[src/rtl/audio_stream_ctrl.sv]
// audio_stream_ctrl: header-driven audio clip player feeding a serial shifter from a sync-read ROM.
// Ports: clk/rst (sync, active-high); en freezes all state; audio_index selects the clip header
// address [14:0] (bit 15 = loop flag); stop aborts playback; shft_ready/shft_load/shft_data form the
// shifter handshake; rom_addr/rom_data drive the audio ROM (one-clock read latency); ready/busy/done
// report status.
// Optional feature: define AUDIO_LOOP_EN to honour the loop flag (clip restarts instead of ending).
module audio_stream_ctrl #(
   parameter int         ROM_ADDR_W    = 13,
   parameter int         ROM_DATA_W    = 8,
   parameter int         SAMPLE_PERIOD = 2048,
   parameter int         SHFT_W        = 76,
   parameter logic [3:0] SHFT_CMD      = 4'h9,
   parameter int         SAMPLE_LSB    = 12
) (
   input  logic                  clk,
   input  logic                  rst,
   input  logic                  en,
   input  logic [15:0]           audio_index,
   input  logic                  stop,
   input  logic                  shft_ready,
   output logic [SHFT_W-1:0]     shft_data,
   output logic                  shft_load,
   output logic [ROM_ADDR_W-1:0] rom_addr,
   input  logic [ROM_DATA_W-1:0] rom_data,
   output logic                  ready,
   output logic                  busy,
   output logic                  done
);
`ifdef AUDIO_LOOP_EN
   localparam logic LOOP_EN = 1'b1;
`else
   localparam logic LOOP_EN = 1'b0;
`endif
   localparam int CW = $clog2(SAMPLE_PERIOD);
   typedef enum logic [2:0] {IDLE, H0, H1, H2, H3, SEND, WAIT} state_t;
   state_t state, state_n;
   logic [ROM_ADDR_W-1:0] idx, start, ptr, start_c;
   logic [15:0] size, sent;
   logic [7:0] addr_hi;
   logic [CW-1:0] wait_cnt;
   logic looping, wait_done, clip_end;
   assign start_c   = ROM_ADDR_W'({addr_hi, rom_data[7:0]});
   assign wait_done = wait_cnt == CW'(SAMPLE_PERIOD - 2);
   assign clip_end  = sent == size;
   assign shft_load = (state == SEND) & shft_ready & en & ~stop;
   assign shft_data = (state == SEND) ? ({SHFT_CMD, {(SHFT_W-4){1'b0}}} | (SHFT_W'(rom_data) << SAMPLE_LSB)) : '0;
   assign ready     = (state == IDLE) & en & ~rst;
   assign busy      = state != IDLE;
   always_comb begin
      state_n  = state;
      done     = 1'b0;
      rom_addr = '0;
      case (state)
         IDLE: begin
            rom_addr = audio_index[ROM_ADDR_W-1:0];
            state_n  = (audio_index[14:0] != '0) ? H0 : IDLE;
         end
         H0: begin
            rom_addr = idx + ROM_ADDR_W'(1);
            state_n  = H1;
         end
         H1: begin
            rom_addr = idx + ROM_ADDR_W'(2);
            state_n  = H2;
         end
         H2: begin
            rom_addr = idx + ROM_ADDR_W'(3);
            state_n  = H3;
         end
         H3: begin
            // start address goes straight to the ROM so the first sample is ready in SEND
            rom_addr = start_c;
            state_n  = (size == '0) ? IDLE : SEND;
            done     = size == '0;
         end
         SEND: begin
            rom_addr = ptr;
            state_n  = shft_ready ? WAIT : SEND;
         end
         WAIT: begin
            // on a looping restart prefetch the clip start during the last WAIT clock
            rom_addr = (wait_done & clip_end & looping) ? start : ptr;
            state_n  = !wait_done ? WAIT : (clip_end & ~looping) ? IDLE : SEND;
            done     = wait_done & clip_end & ~looping;
         end
         default: state_n = IDLE;
      endcase
      if (stop) begin
         state_n = IDLE;
         done    = 1'b0;
      end
      if (!en) begin
         state_n = state;
         done    = 1'b0;
      end
   end
   always_ff @(posedge clk) begin
      if (rst) begin
         state    <= IDLE;
         idx      <= '0;
         looping  <= 1'b0;
         size     <= '0;
         addr_hi  <= '0;
         start    <= '0;
         ptr      <= '0;
         sent     <= '0;
         wait_cnt <= '0;
      end else if (en) begin
         state <= state_n;
         case (state)
            IDLE: begin
               idx     <= audio_index[ROM_ADDR_W-1:0];
               looping <= audio_index[15] & LOOP_EN;
            end
            H0: size[15:8] <= rom_data[7:0];
            H1: size[7:0]  <= rom_data[7:0];
            H2: addr_hi    <= rom_data[7:0];
            H3: begin
               start <= start_c;
               ptr   <= start_c;
               sent  <= '0;
            end
            SEND: if (shft_load) begin
               ptr      <= ptr + ROM_ADDR_W'(1);
               sent     <= sent + 16'd1;
               wait_cnt <= '0;
            end
            WAIT: begin
               wait_cnt <= wait_cnt + CW'(1);
               if (wait_done & clip_end & looping) begin
                  ptr  <= start;
                  sent <= '0;
               end
            end
            default: ;
         endcase
      end
   end
endmodule
[config.mk]
export PLATFORM = ihp-sg13g2
export DESIGN_NAME = audio_stream_ctrl
export DESIGN_NICKNAME = d
export VERILOG_FILES = /design/src/rtl/audio_stream_ctrl.sv
export SDC_FILE = /design/constraint.sdc
export NUM_CORES = 1
export LEC_CHECK = 0
export BUFFER_PORTS_ARGS = -buffer_cell sg13g2_buf_2
export CORE_ASPECT_RATIO = 1.5
export CORE_MARGIN = 24
export CORE_UTILIZATION = 52
export DETAILED_ROUTE_END_ITERATION = 12
export PLACE_DENSITY = 0.81
export SKIP_LAST_GASP = 1
export SLEW_MARGIN = 15
export SYNTH_ARGS = -nofsm -noshare
export SYNTH_HDL_FRONTEND = slang
export SYNTH_SLANG_ARGS = --single-unit
[constraint.sdc]
create_clock -name clk -period 1.2 [get_ports clk]
set_input_delay 0.12 -clock clk [delete_from_list [all_inputs] [get_ports clk]]
set_output_delay 0.12 -clock clk [all_outputs]
set_load 0.05 [all_outputs]
Word level (Yosys, flattened, before mapping):

Cells that the tools add are included.

* register bits after elaboration: 77
* output and inout bits: 93
* logic and storage cells: 63

* add/sub/neg operators: 6
* equal/unequal tests: 9
* mux-type cells: 18
* bitwise operators: 9
* reduce and logical (&&, ||, !) cells: 13

Operators with widths (count)
* $pmux W13 S6: 1
* $mux W76: 1
* $pmux W16 S2: 1
* $add A13 B1 Y13 const B: 2
* $add A13 B2 Y13 const B: 2
* $pmux W13 S2: 1
* $pmux W11 S2: 1
* $pmux W3 S7: 1
* $add A16 B1 Y16 const B: 1
* $eq A16 B16 Y1: 1
* $logic_not A16 Y1: 1
* $mux W16: 1
* $reduce_bool A15 Y1: 1
* $mux W13: 1
* $mux W3: 4
* $add A11 B1 Y11 const B: 1
* $eq A11 B11 Y1 const B: 1
* $mux W11: 1
* $eq A3 B3 Y1 const B: 3
* $reduce_and A2 Y1: 4
* $and A1 B1 Y1: 6
* $eq A3 B2 Y1 const B: 2
* $reduce_bool A3 Y1: 2
* $reduce_and A4 Y1: 1
* other kinds (10): 14

Depth between registers and ports, before layout:

Gate-level depths: netlist (run 1).

* depth in word-level cells: 6
* mapped depth: 8

Worst setup path after synthesis (run 1):

OpenSTA, ideal clock, no wires.

* path kind: register to output
* from: reg state[2]
* to: out shft_data[12]
* arrival time: 1.312 ns
* path slack: -0.232 ns
* cell stages (with the launch flop): 7
* cell sequence: dfrbpq_1 -> buf_2 -> buf_8 -> inv_1 -> buf_2 -> nor2_1 -> and2_1

* word-level cells in the longest chain between the ends: 2

RTL lines
* start, declared: line 36 `state_t state, state_n;`
* start signal, assigned: line 109 `state <= state_n;`
* $eq A3 B3 Y1: line 46 `assign shft_data = (state == SEND) ? ({SHFT_CMD, {(SHFT_W-4){1'b0}}} | (SHFT_W'(rom_data) << SAMPLE_LSB)) : '0 ...`
* $mux W76: line 46
* end, declared: line 21 `output logic [SHFT_W-1:0] shft_data,`

No other way between the ends.

Final worst setup path (run 1):

* from: reg state[1]
* to: out rom_addr[4]

* word-level cells in the longest chain between the ends: 3
* elaborated cells on any way between the ends: 9
* classes of those cells: eq/ne: 6; mux: 1; reduce/logical: 2

RTL lines
* $eq A3 B3 Y1: line 53 `case (state)`
* $reduce_or A2 Y1 (no source line)
* $pmux W13 S6 *: line 53
* end, declared: line 23 `output logic [ROM_ADDR_W-1:0] rom_addr,`

Every way passes the cells marked *; elsewhere a longest branch is shown, timed or not.

==> reports/qor.txt, run 1 <==
Failing checks - fanout limit, setup timing
Core Region - 18800 sq um
Switching Fraction - 21.7%
Status - finished with violations
Initial Utilization - 53.1%
DRC Markers - 0
DR WL/cell - 27.2 microns
Critical path data arrival time - 1.48 ns
Diode count - 0
Share of the core filled with cells - 78.5%
Final worst slack - -0.404 ns
I/O pin count - 122
Die Footprint - 35000 sq um
Min cycle time layout - 1.60 ns
Number of buffers on the longest clock path - 2
Total of max-cap violations - 0
Cts bufs inserted - 17
Final Cell Area - 14700 sq um
Die H - 218 microns
Setup crit start kind - register
Setup crit end kind - output port
Finish-stage setup viols - 90
RSZ-0062 raised after global routing - yes
Vias in the first global route - 5788
Max Slew Vio Count - 0
Syn. warnings - 1
Post-synthesis register bit count - 77
WL final - 29.0 mm
Netlist Area Pre-Place - 9960 sq um
I/O Buffers - 54
Layout cell share with drive strength beyond 1 - 22.4%
CP Data Required Time - 1.08 ns
Int Power - 0.00600 W
Layout area overhead - 47.8%
Clk pin slew, worst setup/hold paths - 0.03 ns
Synth top area cells - dfrbpq_1 (38%), buf_1 (6.8%), nand2_1 (6.1%)
Crit Path Max Fanout - 8
First-pass GRT wire length - 40.6 mm
Combinational fraction of design power - 13.9%
Final Cycle Share - 134%
Fin nets - 1083
Total gr overflow - 0
Net switching power - 0.00167 W
TritonCTS Sinks - 77
Skew-Pair Late Insertion Delay - 0.30 ns
Most used DFF post-synth - dfrbpq_1
Hold Vio Cnt, Final - 0
Placer Congestion - 0.572
Clock Tree Root - buf_8
Vias after detailed routing - 6411
Max-fanout violation count - 1
Initial antenna violation count - 0
# Taps - 0
Detailed Place HPWL - 19.8 mm
DRT antenna net count - 0
Tot GR Track Use - 10.2%
Register share of total power - 46.3%
Rows - 44
Worst setup path class - reg2out
Via-to-Cell Ratio - 6.01
Area leader, netlist - dfrbpq_1
Worst vdd ir - 7350 uV
Layout Skew - 0.0104 ns
TritonRoute pass-1 iters - 5
CTS tree - built
Top cell type's share of synthesized area - 37.9%
Power Total - 0.00767 W
Slew headroom - 90.5%
Metal3 wire len - 10.9 mm
Hold_buf cts - 0
Tightest Pin Transition - 0.239 ns
Metal2 WL - 15.0 mm
Pwr dens - 521 nW/um^2
Chip width - 161 microns
Syn avg cell area - 13.6 sq um
Sequential share of the synthesized area - 37.9%
Post-synthesis cell count - 731
Metal4 wire length - 3.12 mm
P_leak - 391 nW
Achievable Freq - 0.623 GHz
Clock Power Share - 39.8%
Iteration-0 DRC Markers - 580
HP Class - in2reg
Synth unique cells - 34
Largest net degree at the start of global routing - 17
H-tree levels - 4
Dpl cell area - 12000 sq um
## sequential cells by signal, indices dropped and copies added (netlist names)
| register | cells |
|---|---|
| sent | 16 |
| size | 16 |
| idx | 13 |
| ptr | 13 |
| wait_cnt | 11 |
| addr_hi | 5 |
| state | 3 |
## timing repair
action / CTS / global route
setup buffers: 41 / 25
pin swaps: 62 / 79
gates resized for setup: 127 / 80
endpoints found under the setup margin: 54 / 94
## area by class of cell
type | instances | area, sq um
multi-input combinational | 502 | 5370
fill | 717 | 4040
sequential | 77 | 3790
timing repair buffer | 286 | 3520
tie | 143 | 1040
clock buffer | 29 | 836
inverter | 27 | 160
clock inverter | 3 | 16.3
## power by group through the flow
stage	Clock (W)	Combinational, W	Sequential, W
2_1_floorplan	0	0.000656	0.00357
3_3_place_gp	0	0.000843	0.00358
3_5_place_dp	0	0.000851	0.00358
4_1_cts	0.00306	0.000964	0.00355
5_1_grt	0.00318	0.00113	0.00355
6_report	0.00306	0.00106	0.00355
## Yosys cell counts, types with 17 or more instances
cell,instances
inv_1,26
buf_2,19
and2_1,23
nor3_1,17
xor2_1,28
nand3_1,26
nor4_1,23
nand4_1,20
a22oi_1,35
a21oi_1,55
o21ai_1,44
nor2_1,50
xnor2_1,18
dfrbpq_1,77
buf_1,93
nand2_1,84
## cell families after synthesis
group	share of synthesized area, %
AND/OR/NAND/NOR	26.4
buffers and inverters	11.9
AO/OA/AOI/OAI	14.6
flip-flops	37.9
XOR/XNOR	6.70
multiplexers	2.37
other	0.146
## final timing paths
kind	depth (start not counted)	from	slack, ns	end
worst max-delay path	9	state[1]	-0.40	rom_addr[4]
worst max register to register	12	state[1]	-0.34	sent[3]
worst min-delay path	3	audio_index[10]	0.02	idx[10]
worst min register to register	2	wait_cnt[10]	0.33	wait_cnt[10]
## critical path: stages, from the launching register on
cell	delay [ns]
dfrbpq_2	0.20
buf_8	0.09
xor2_1	0.20
buf_4	0.19
buf_1	0.08
a22oi_1	0.06
inv_1	0.05
a22oi_1	0.10
o21ai_1	0.07
buf_4	0.15
## routing by layer
| layer | global-route usage [%] | up-vias | part of all wire [%] |
|---|---|---|---|
| Metal5 | 0 | - | 0.059 |
| Metal4 | 0.649 | 8 | 11 |
| Metal3 | 13.9 | 422 | 37 |
| Metal2 | 28.0 | 2947 | 52 |
| Metal1 | - | 3034 | - |
## cells in the final DEF, fill, tap and decap left out, types with 14 or more instances in the layout
cell type  netlist  layout
buf_1           93     160
tiehi            1      77
nand2_1         84      69
dfrbpq_1        77      69
tielo            1      66
buf_2           19      61
buf_8            3      49
o21ai_1         44      44
nor2_1          50      42
a21oi_1         55      42
a22oi_1         35      35
xor2_1          28      28
inv_1           26      27
buf_16           0      27
nand3_1         26      26
nand4_1         20      20
xnor2_1         18      18
buf_4            8      18
and2_1          23      17
nand2_2          0      15
nor4_2           1      14
## through the flow
stage,hold slack [ns],setup TNS [ns],std cells,setup slack (ns)
floorplan,0.226,-0.501,872,-0.123
finish,0.0150,-19.26,1067,-0.404
CTS,0.00488,-9.41,1052,-0.355
global placement,0.286,-1.18,983,-0.0795
detailed placement,0.306,-1.31,983,-0.0832
global route,-0.00120,-27.81,1067,-0.503
(Power assumes the default switching activity.)
==> run 2, diff against run 1 <==
==> constraint.sdc (replaced) <==
create_clock -name clk -period 1.4 [get_ports clk]
set_input_delay 0.14 -clock clk [delete_from_list [all_inputs] [get_ports clk]]
set_output_delay 0.14 -clock clk [all_outputs]
set_load 0.05 [all_outputs]
==> reports/qor.txt, run 2 (same netlist as run 1, synthesis figures left out) <==
Status - finished with violations
Failing checks - fanout limit, setup timing
I/O Buffers - 54
Die H - 218 microns
Metal3 wire len - 9.89 mm
RSZ-0062 raised after global routing - yes
Vias after detailed routing - 5705
Metal2 WL - 12.3 mm
Layout cell share with drive strength beyond 1 - 16.0%
Fin nets - 984
Register Area - 3800 sq um
Clk pin slew, worst setup/hold paths - 0.03 ns
Slew headroom - 88.2%
Chip width - 161 microns
TritonRoute pass-1 iters - 5
CP Data Required Time - 1.26 ns
Total gr overflow - 0
H-tree levels - 4
Tot GR Track Use - 9.36%
Number of buffers on the longest clock path - 2
P_leak - 444 nW
# Taps - 0
Setup crit end kind - output port
Layout area overhead - 27.8%
Setup TNS - -1.82 ns
Via-to-Cell Ratio - 5.97
Int Power - 0.00497 W
CTS tree - built
Worst setup path class - reg2out
WL final - 24.4 mm
Pwr dens - 494 nW/um^2
DRC Markers - 0
Die Footprint - 35000 sq um
First-pass GRT wire length - 37.2 mm
Place WS - 0.0351 ns
Iteration-0 DRC Markers - 460
Worst vdd ir - 10300 uV
Achievable Freq - 0.628 GHz
Setup crit start kind - register
Layout Skew - 0.00534 ns
Hold Vio Cnt, Final - 0
Dpl cells - 903
Combinational fraction of design power - 12.3%
Max-fanout violation count - 1
Clock Power Share - 39.1%
Core Region - 18800 sq um
HP Class - in2reg
Critical path data arrival time - 1.45 ns
TritonCTS Sinks - 77
Finish-stage setup viols - 15
Final worst slack - -0.192 ns
Initial Utilization - 53.1%
Detailed Place HPWL - 19.0 mm
Total of max-cap violations - 0
Most frequent cells in the layout - buf_1 (91), nand2_1 (83), tiehi (77)
# fillers - 968
Rows - 44
Clock Tree Root - buf_8
Commonest non-fill, non-tap cell in the layout - buf_1
Placer Congestion - 0.577
Register share of total power - 48.6%
Fin cells - 956
DRT antenna net count - 0
Share of the core filled with cells - 67.8%
Biggest regs - sent (16), size (16)
Skew-Pair Late Insertion Delay - 0.30 ns
Cts bufs inserted - 17
Max Slew Vio Count - 0
Min cycle time layout - 1.59 ns
Metal4 wire length - 2.24 mm
Net switching power - 0.00132 W
Switching Fraction - 20.9%
Diode count - 0
Multi-input gate area - 5090 sq um
Initial antenna violation count - 0
Tightest Pin Transition - 0.297 ns
Final Cycle Share - 114%
Power Total - 0.00629 W
DR WL/cell - 25.6 microns
Largest net degree at the start of global routing - 17
Vias in the first global route - 5322
I/O pin count - 122
Hold_buf cts - 0
Crit Path Max Fanout - 6
run 2: changes by cell type in the layout (fill, tap and decap cells not counted), moves of 6 or more:
cell,delta
a21oi_1,+12
a21oi_2,-12
buf_1,-69
buf_16,-11
buf_8,-33
dfrbpq_1,-9
dfrbpq_2,+9
nand2_1,+14
nand2_2,-14
nor3_1,+6
nor3_2,-6
nor4_1,+8
nor4_2,-8
run 2: final cells by class:
type                            count  share of cell area (%)
Multi-Input combinational cell    502                    40.0
Clock inverter                      3                   0.128
Inverter                           27                    1.21
Timing Repair Buffer              187                    14.7
Clock buffer                       17                    5.89
Tie cell                          143                    8.15
Sequential cell                    77                    29.9
run 2: through the flow:
step                      area, sq um  hold slack [ns]
final                           12700           0.0304
after global routing            12700           0.0124
after CTS                       12500           0.0102
after detailed placement        11300            0.293
after global placement          11300            0.290
after floorplan                 11000            0.246
run 2: timing repair:
item                       4_1_cts  5_1_grt
setup buffers                   22       11
pin swaps                       21       15
setup endpoints to repair       26       27
gates resized for setup         67       22
run 2: critical path, cell delays in order (launching register included):
cell and delay, ns:
dfrbpq_2 0.22, or2_1 0.16, o21ai_1 0.18, buf_1 0.14
and2_1 0.11, o21ai_1 0.07, a22oi_1 0.15, buf_8 0.13
run 2: worst paths after layout:
check | start | end | slack [ns] | cells after the start
setup / recovery | state[1] | rom_addr[7] | -0.19 | 7
hold / removal | rst | ptr[11] | 0.03 | 2
setup reg to reg | state[1] | sent[12] | 0.07 | 7
hold reg to reg | wait_cnt[0] | wait_cnt[0] | 0.30 | 2
run 2: power by group through the flow:
stage	sequential, W	clock [W]	combinational (W)
after floorplan	0.00306	0	0.000544
after global placement	0.00308	0	0.000669
after detailed placement	0.00308	0	0.000673
after CTS	0.00306	0.00249	0.000729
after global routing	0.00306	0.00257	0.000832
final	0.00306	0.00246	0.000773
run 2: per-layer routing:
| layer | global-route usage [%] | vias to the layer above | part of all wire, % |
|---|---|---|---|
| Metal1 | - | 2817 | - |
| Metal2 | 24.8 | 2558 | 50 |
| Metal3 | 13.4 | 328 | 40 |
| Metal4 | 0.535 | 2 | 9.2 |
| Metal5 | 0 | - | 0.078 |
==> run 3, diff against run 2 <==
--- a/config.mk
+++ b/config.mk
@@ -11,6 +11,7 @@
 export CORE_UTILIZATION = 52
 export DETAILED_ROUTE_END_ITERATION = 12
 export PLACE_DENSITY = 0.81
+export SETUP_SLACK_MARGIN = 0.3
 export SKIP_LAST_GASP = 1
 export SLEW_MARGIN = 15
 export SYNTH_ARGS = -nofsm -noshare
==> reports/qor.txt, run 3 (same netlist as run 1, synthesis figures left out) <==
I/O pin count - 122
HP Class - in2reg
Hold_buf cts - 0
Detailed Place HPWL - 18.8 mm
Place WS - 0.0392 ns
Tightest Pin Transition - 0.282 ns
Worst R2R Start - state[0]
Worst setup path class - reg2out
RSZ-0062 raised after global routing - yes
Die H - 218 microns
Hold Vio Cnt, Final - 0
Layout area overhead - 39.6%
DRC Markers - 0
Layout cell share with drive strength beyond 1 - 26.9%
Grt Metal3 use - 13.4%
Initial antenna violation count - 0
Clock Tree Root - buf_8
Finish-stage setup viols - 25
Setup crit end kind - output port
Largest net degree at the start of global routing - 17
Worst vdd ir - 12800 uV
# Taps - 0
CTS tree - built
H-tree levels - 4
Vias in the first global route - 5525
Cts bufs inserted - 17
DR WL/cell - 27.6 microns
Iteration-0 DRC Markers - 503
CP startpoint - idx[1]
Crit Path Max Fanout - 6
Final worst slack - -0.231 ns
Max Slew Vio Count - 0
Status - finished with violations
First-pass GRT wire length - 39.3 mm
TritonCTS Sinks - 77
Total of max-cap violations - 0
Chip width - 161 microns
Layout Skew - 0.00428 ns
Worst Hold Launch - audio_index[9]
Metal4 usage - 1.02%
Number of buffers on the longest clock path - 2
P_leak - 420 nW
Max-fanout violation count - 1
DRT antenna net count - 0
Grt peak-use layer - Metal2
I/O Buffers - 54
Pwr dens - 470 nW/um^2
Core Region - 18800 sq um
Slew headroom - 88.7%
Min cycle time layout - 1.63 ns
Tot GR Track Use - 9.95%
Commonest non-fill, non-tap cell in the layout - buf_1
Failing checks - fanout limit, setup timing
Via-to-Cell Ratio - 6.04
Setup crit start kind - register
Vias after detailed routing - 5978
Diode count - 0
CP Data Required Time - 1.26 ns
Die Footprint - 35000 sq um
WL final - 27.4 mm
Final Cycle Share - 117%
Total gr overflow - 0
Power Total - 0.00654 W
Clk pin slew, worst setup/hold paths - 0.03 ns
Initial Utilization - 53.1%
Critical path data arrival time - 1.49 ns
Skew-Pair Late Insertion Delay - 0.29 ns
Achievable Freq - 0.613 GHz
Fin nets - 1006
Placer Congestion - 0.559
Rows - 44
Metal2 Usage GRT - 27.0%
Biggest regs - sent (16), size (16)
TritonRoute pass-1 iters - 8
Most frequent cells in the layout - buf_1 (89), tiehi (77), tielo (66)
-- run 3: worst paths after layout --
| check | slack (ns) | to | cells past startpoint |
|---|---|---|---|
| worst max-delay path | -0.23 | rom_addr[12] | 7 |
| worst min-delay path | 0.04 | idx[9] | 3 |
| worst max register to register | -0.01 | wait_cnt[3] | 11 |
| worst min register to register | 0.32 | wait_cnt[10] | 2 |
-- run 3: layout make-up --
class	instances	area [sq um]
multi-input combinational	502	5430
clock inverter	3	16.3
inverter	27	165
timing repair buffer	209	2610
tie	143	1040
sequential	77	3820
clock buffer	29	836
fill	791	4850
-- run 3: routing by layer --
layer,part of all wire (%),routed length [microns]
Metal5,0.055,15
Metal4,11,3130
Metal3,39,10500
Metal2,50,13700
-- run 3: power breakdown --
| group | internal [W] | switching [W] |
|---|---|---|
| Combinational | 0.000283 | 0.000593 |
| Sequential | 0.00303 | 0.0000278 |
| Clock | 0.00181 | 0.000797 |
| Total | 0.00512 | 0.00142 |
-- run 3: stage by stage --
| stage | hold WS (ns) | cells | util (%) | setup TNS, ns | cell area [sq um] |
|---|---|---|---|---|---|
| floorplan | 0.246 | 872 | - | 0 | 11100 |
| global placement | 0.298 | 889 | 59.9 | 0 | 11200 |
| detailed placement | 0.300 | 889 | 59.9 | 0 | 11200 |
| CTS | 0.0201 | 972 | 71.8 | -1.95 | 13500 |
| global route | 0.0219 | 990 | 74.1 | -5.69 | 13900 |
| finish | 0.0360 | 990 | 74.1 | -2.68 | 13900 |
-- run 3: worst max-delay path, cell delays in order (launching register included) --
cell and delay, ns:
dfrbpq_2 0.22, or2_1 0.14, nand3_1 0.15, a221oi_1 0.19
buf_2 0.14, a21oi_1 0.07, or3_2 0.19, buf_8 0.10
-- run 3: timing repair --
action / CTS / global route
setup buffers: 51 / 18
gates cloned: 0 / 0
pin swaps: 55 / 38
endpoints found under the setup margin: 90 / 104
resized for setup: 164 / 65
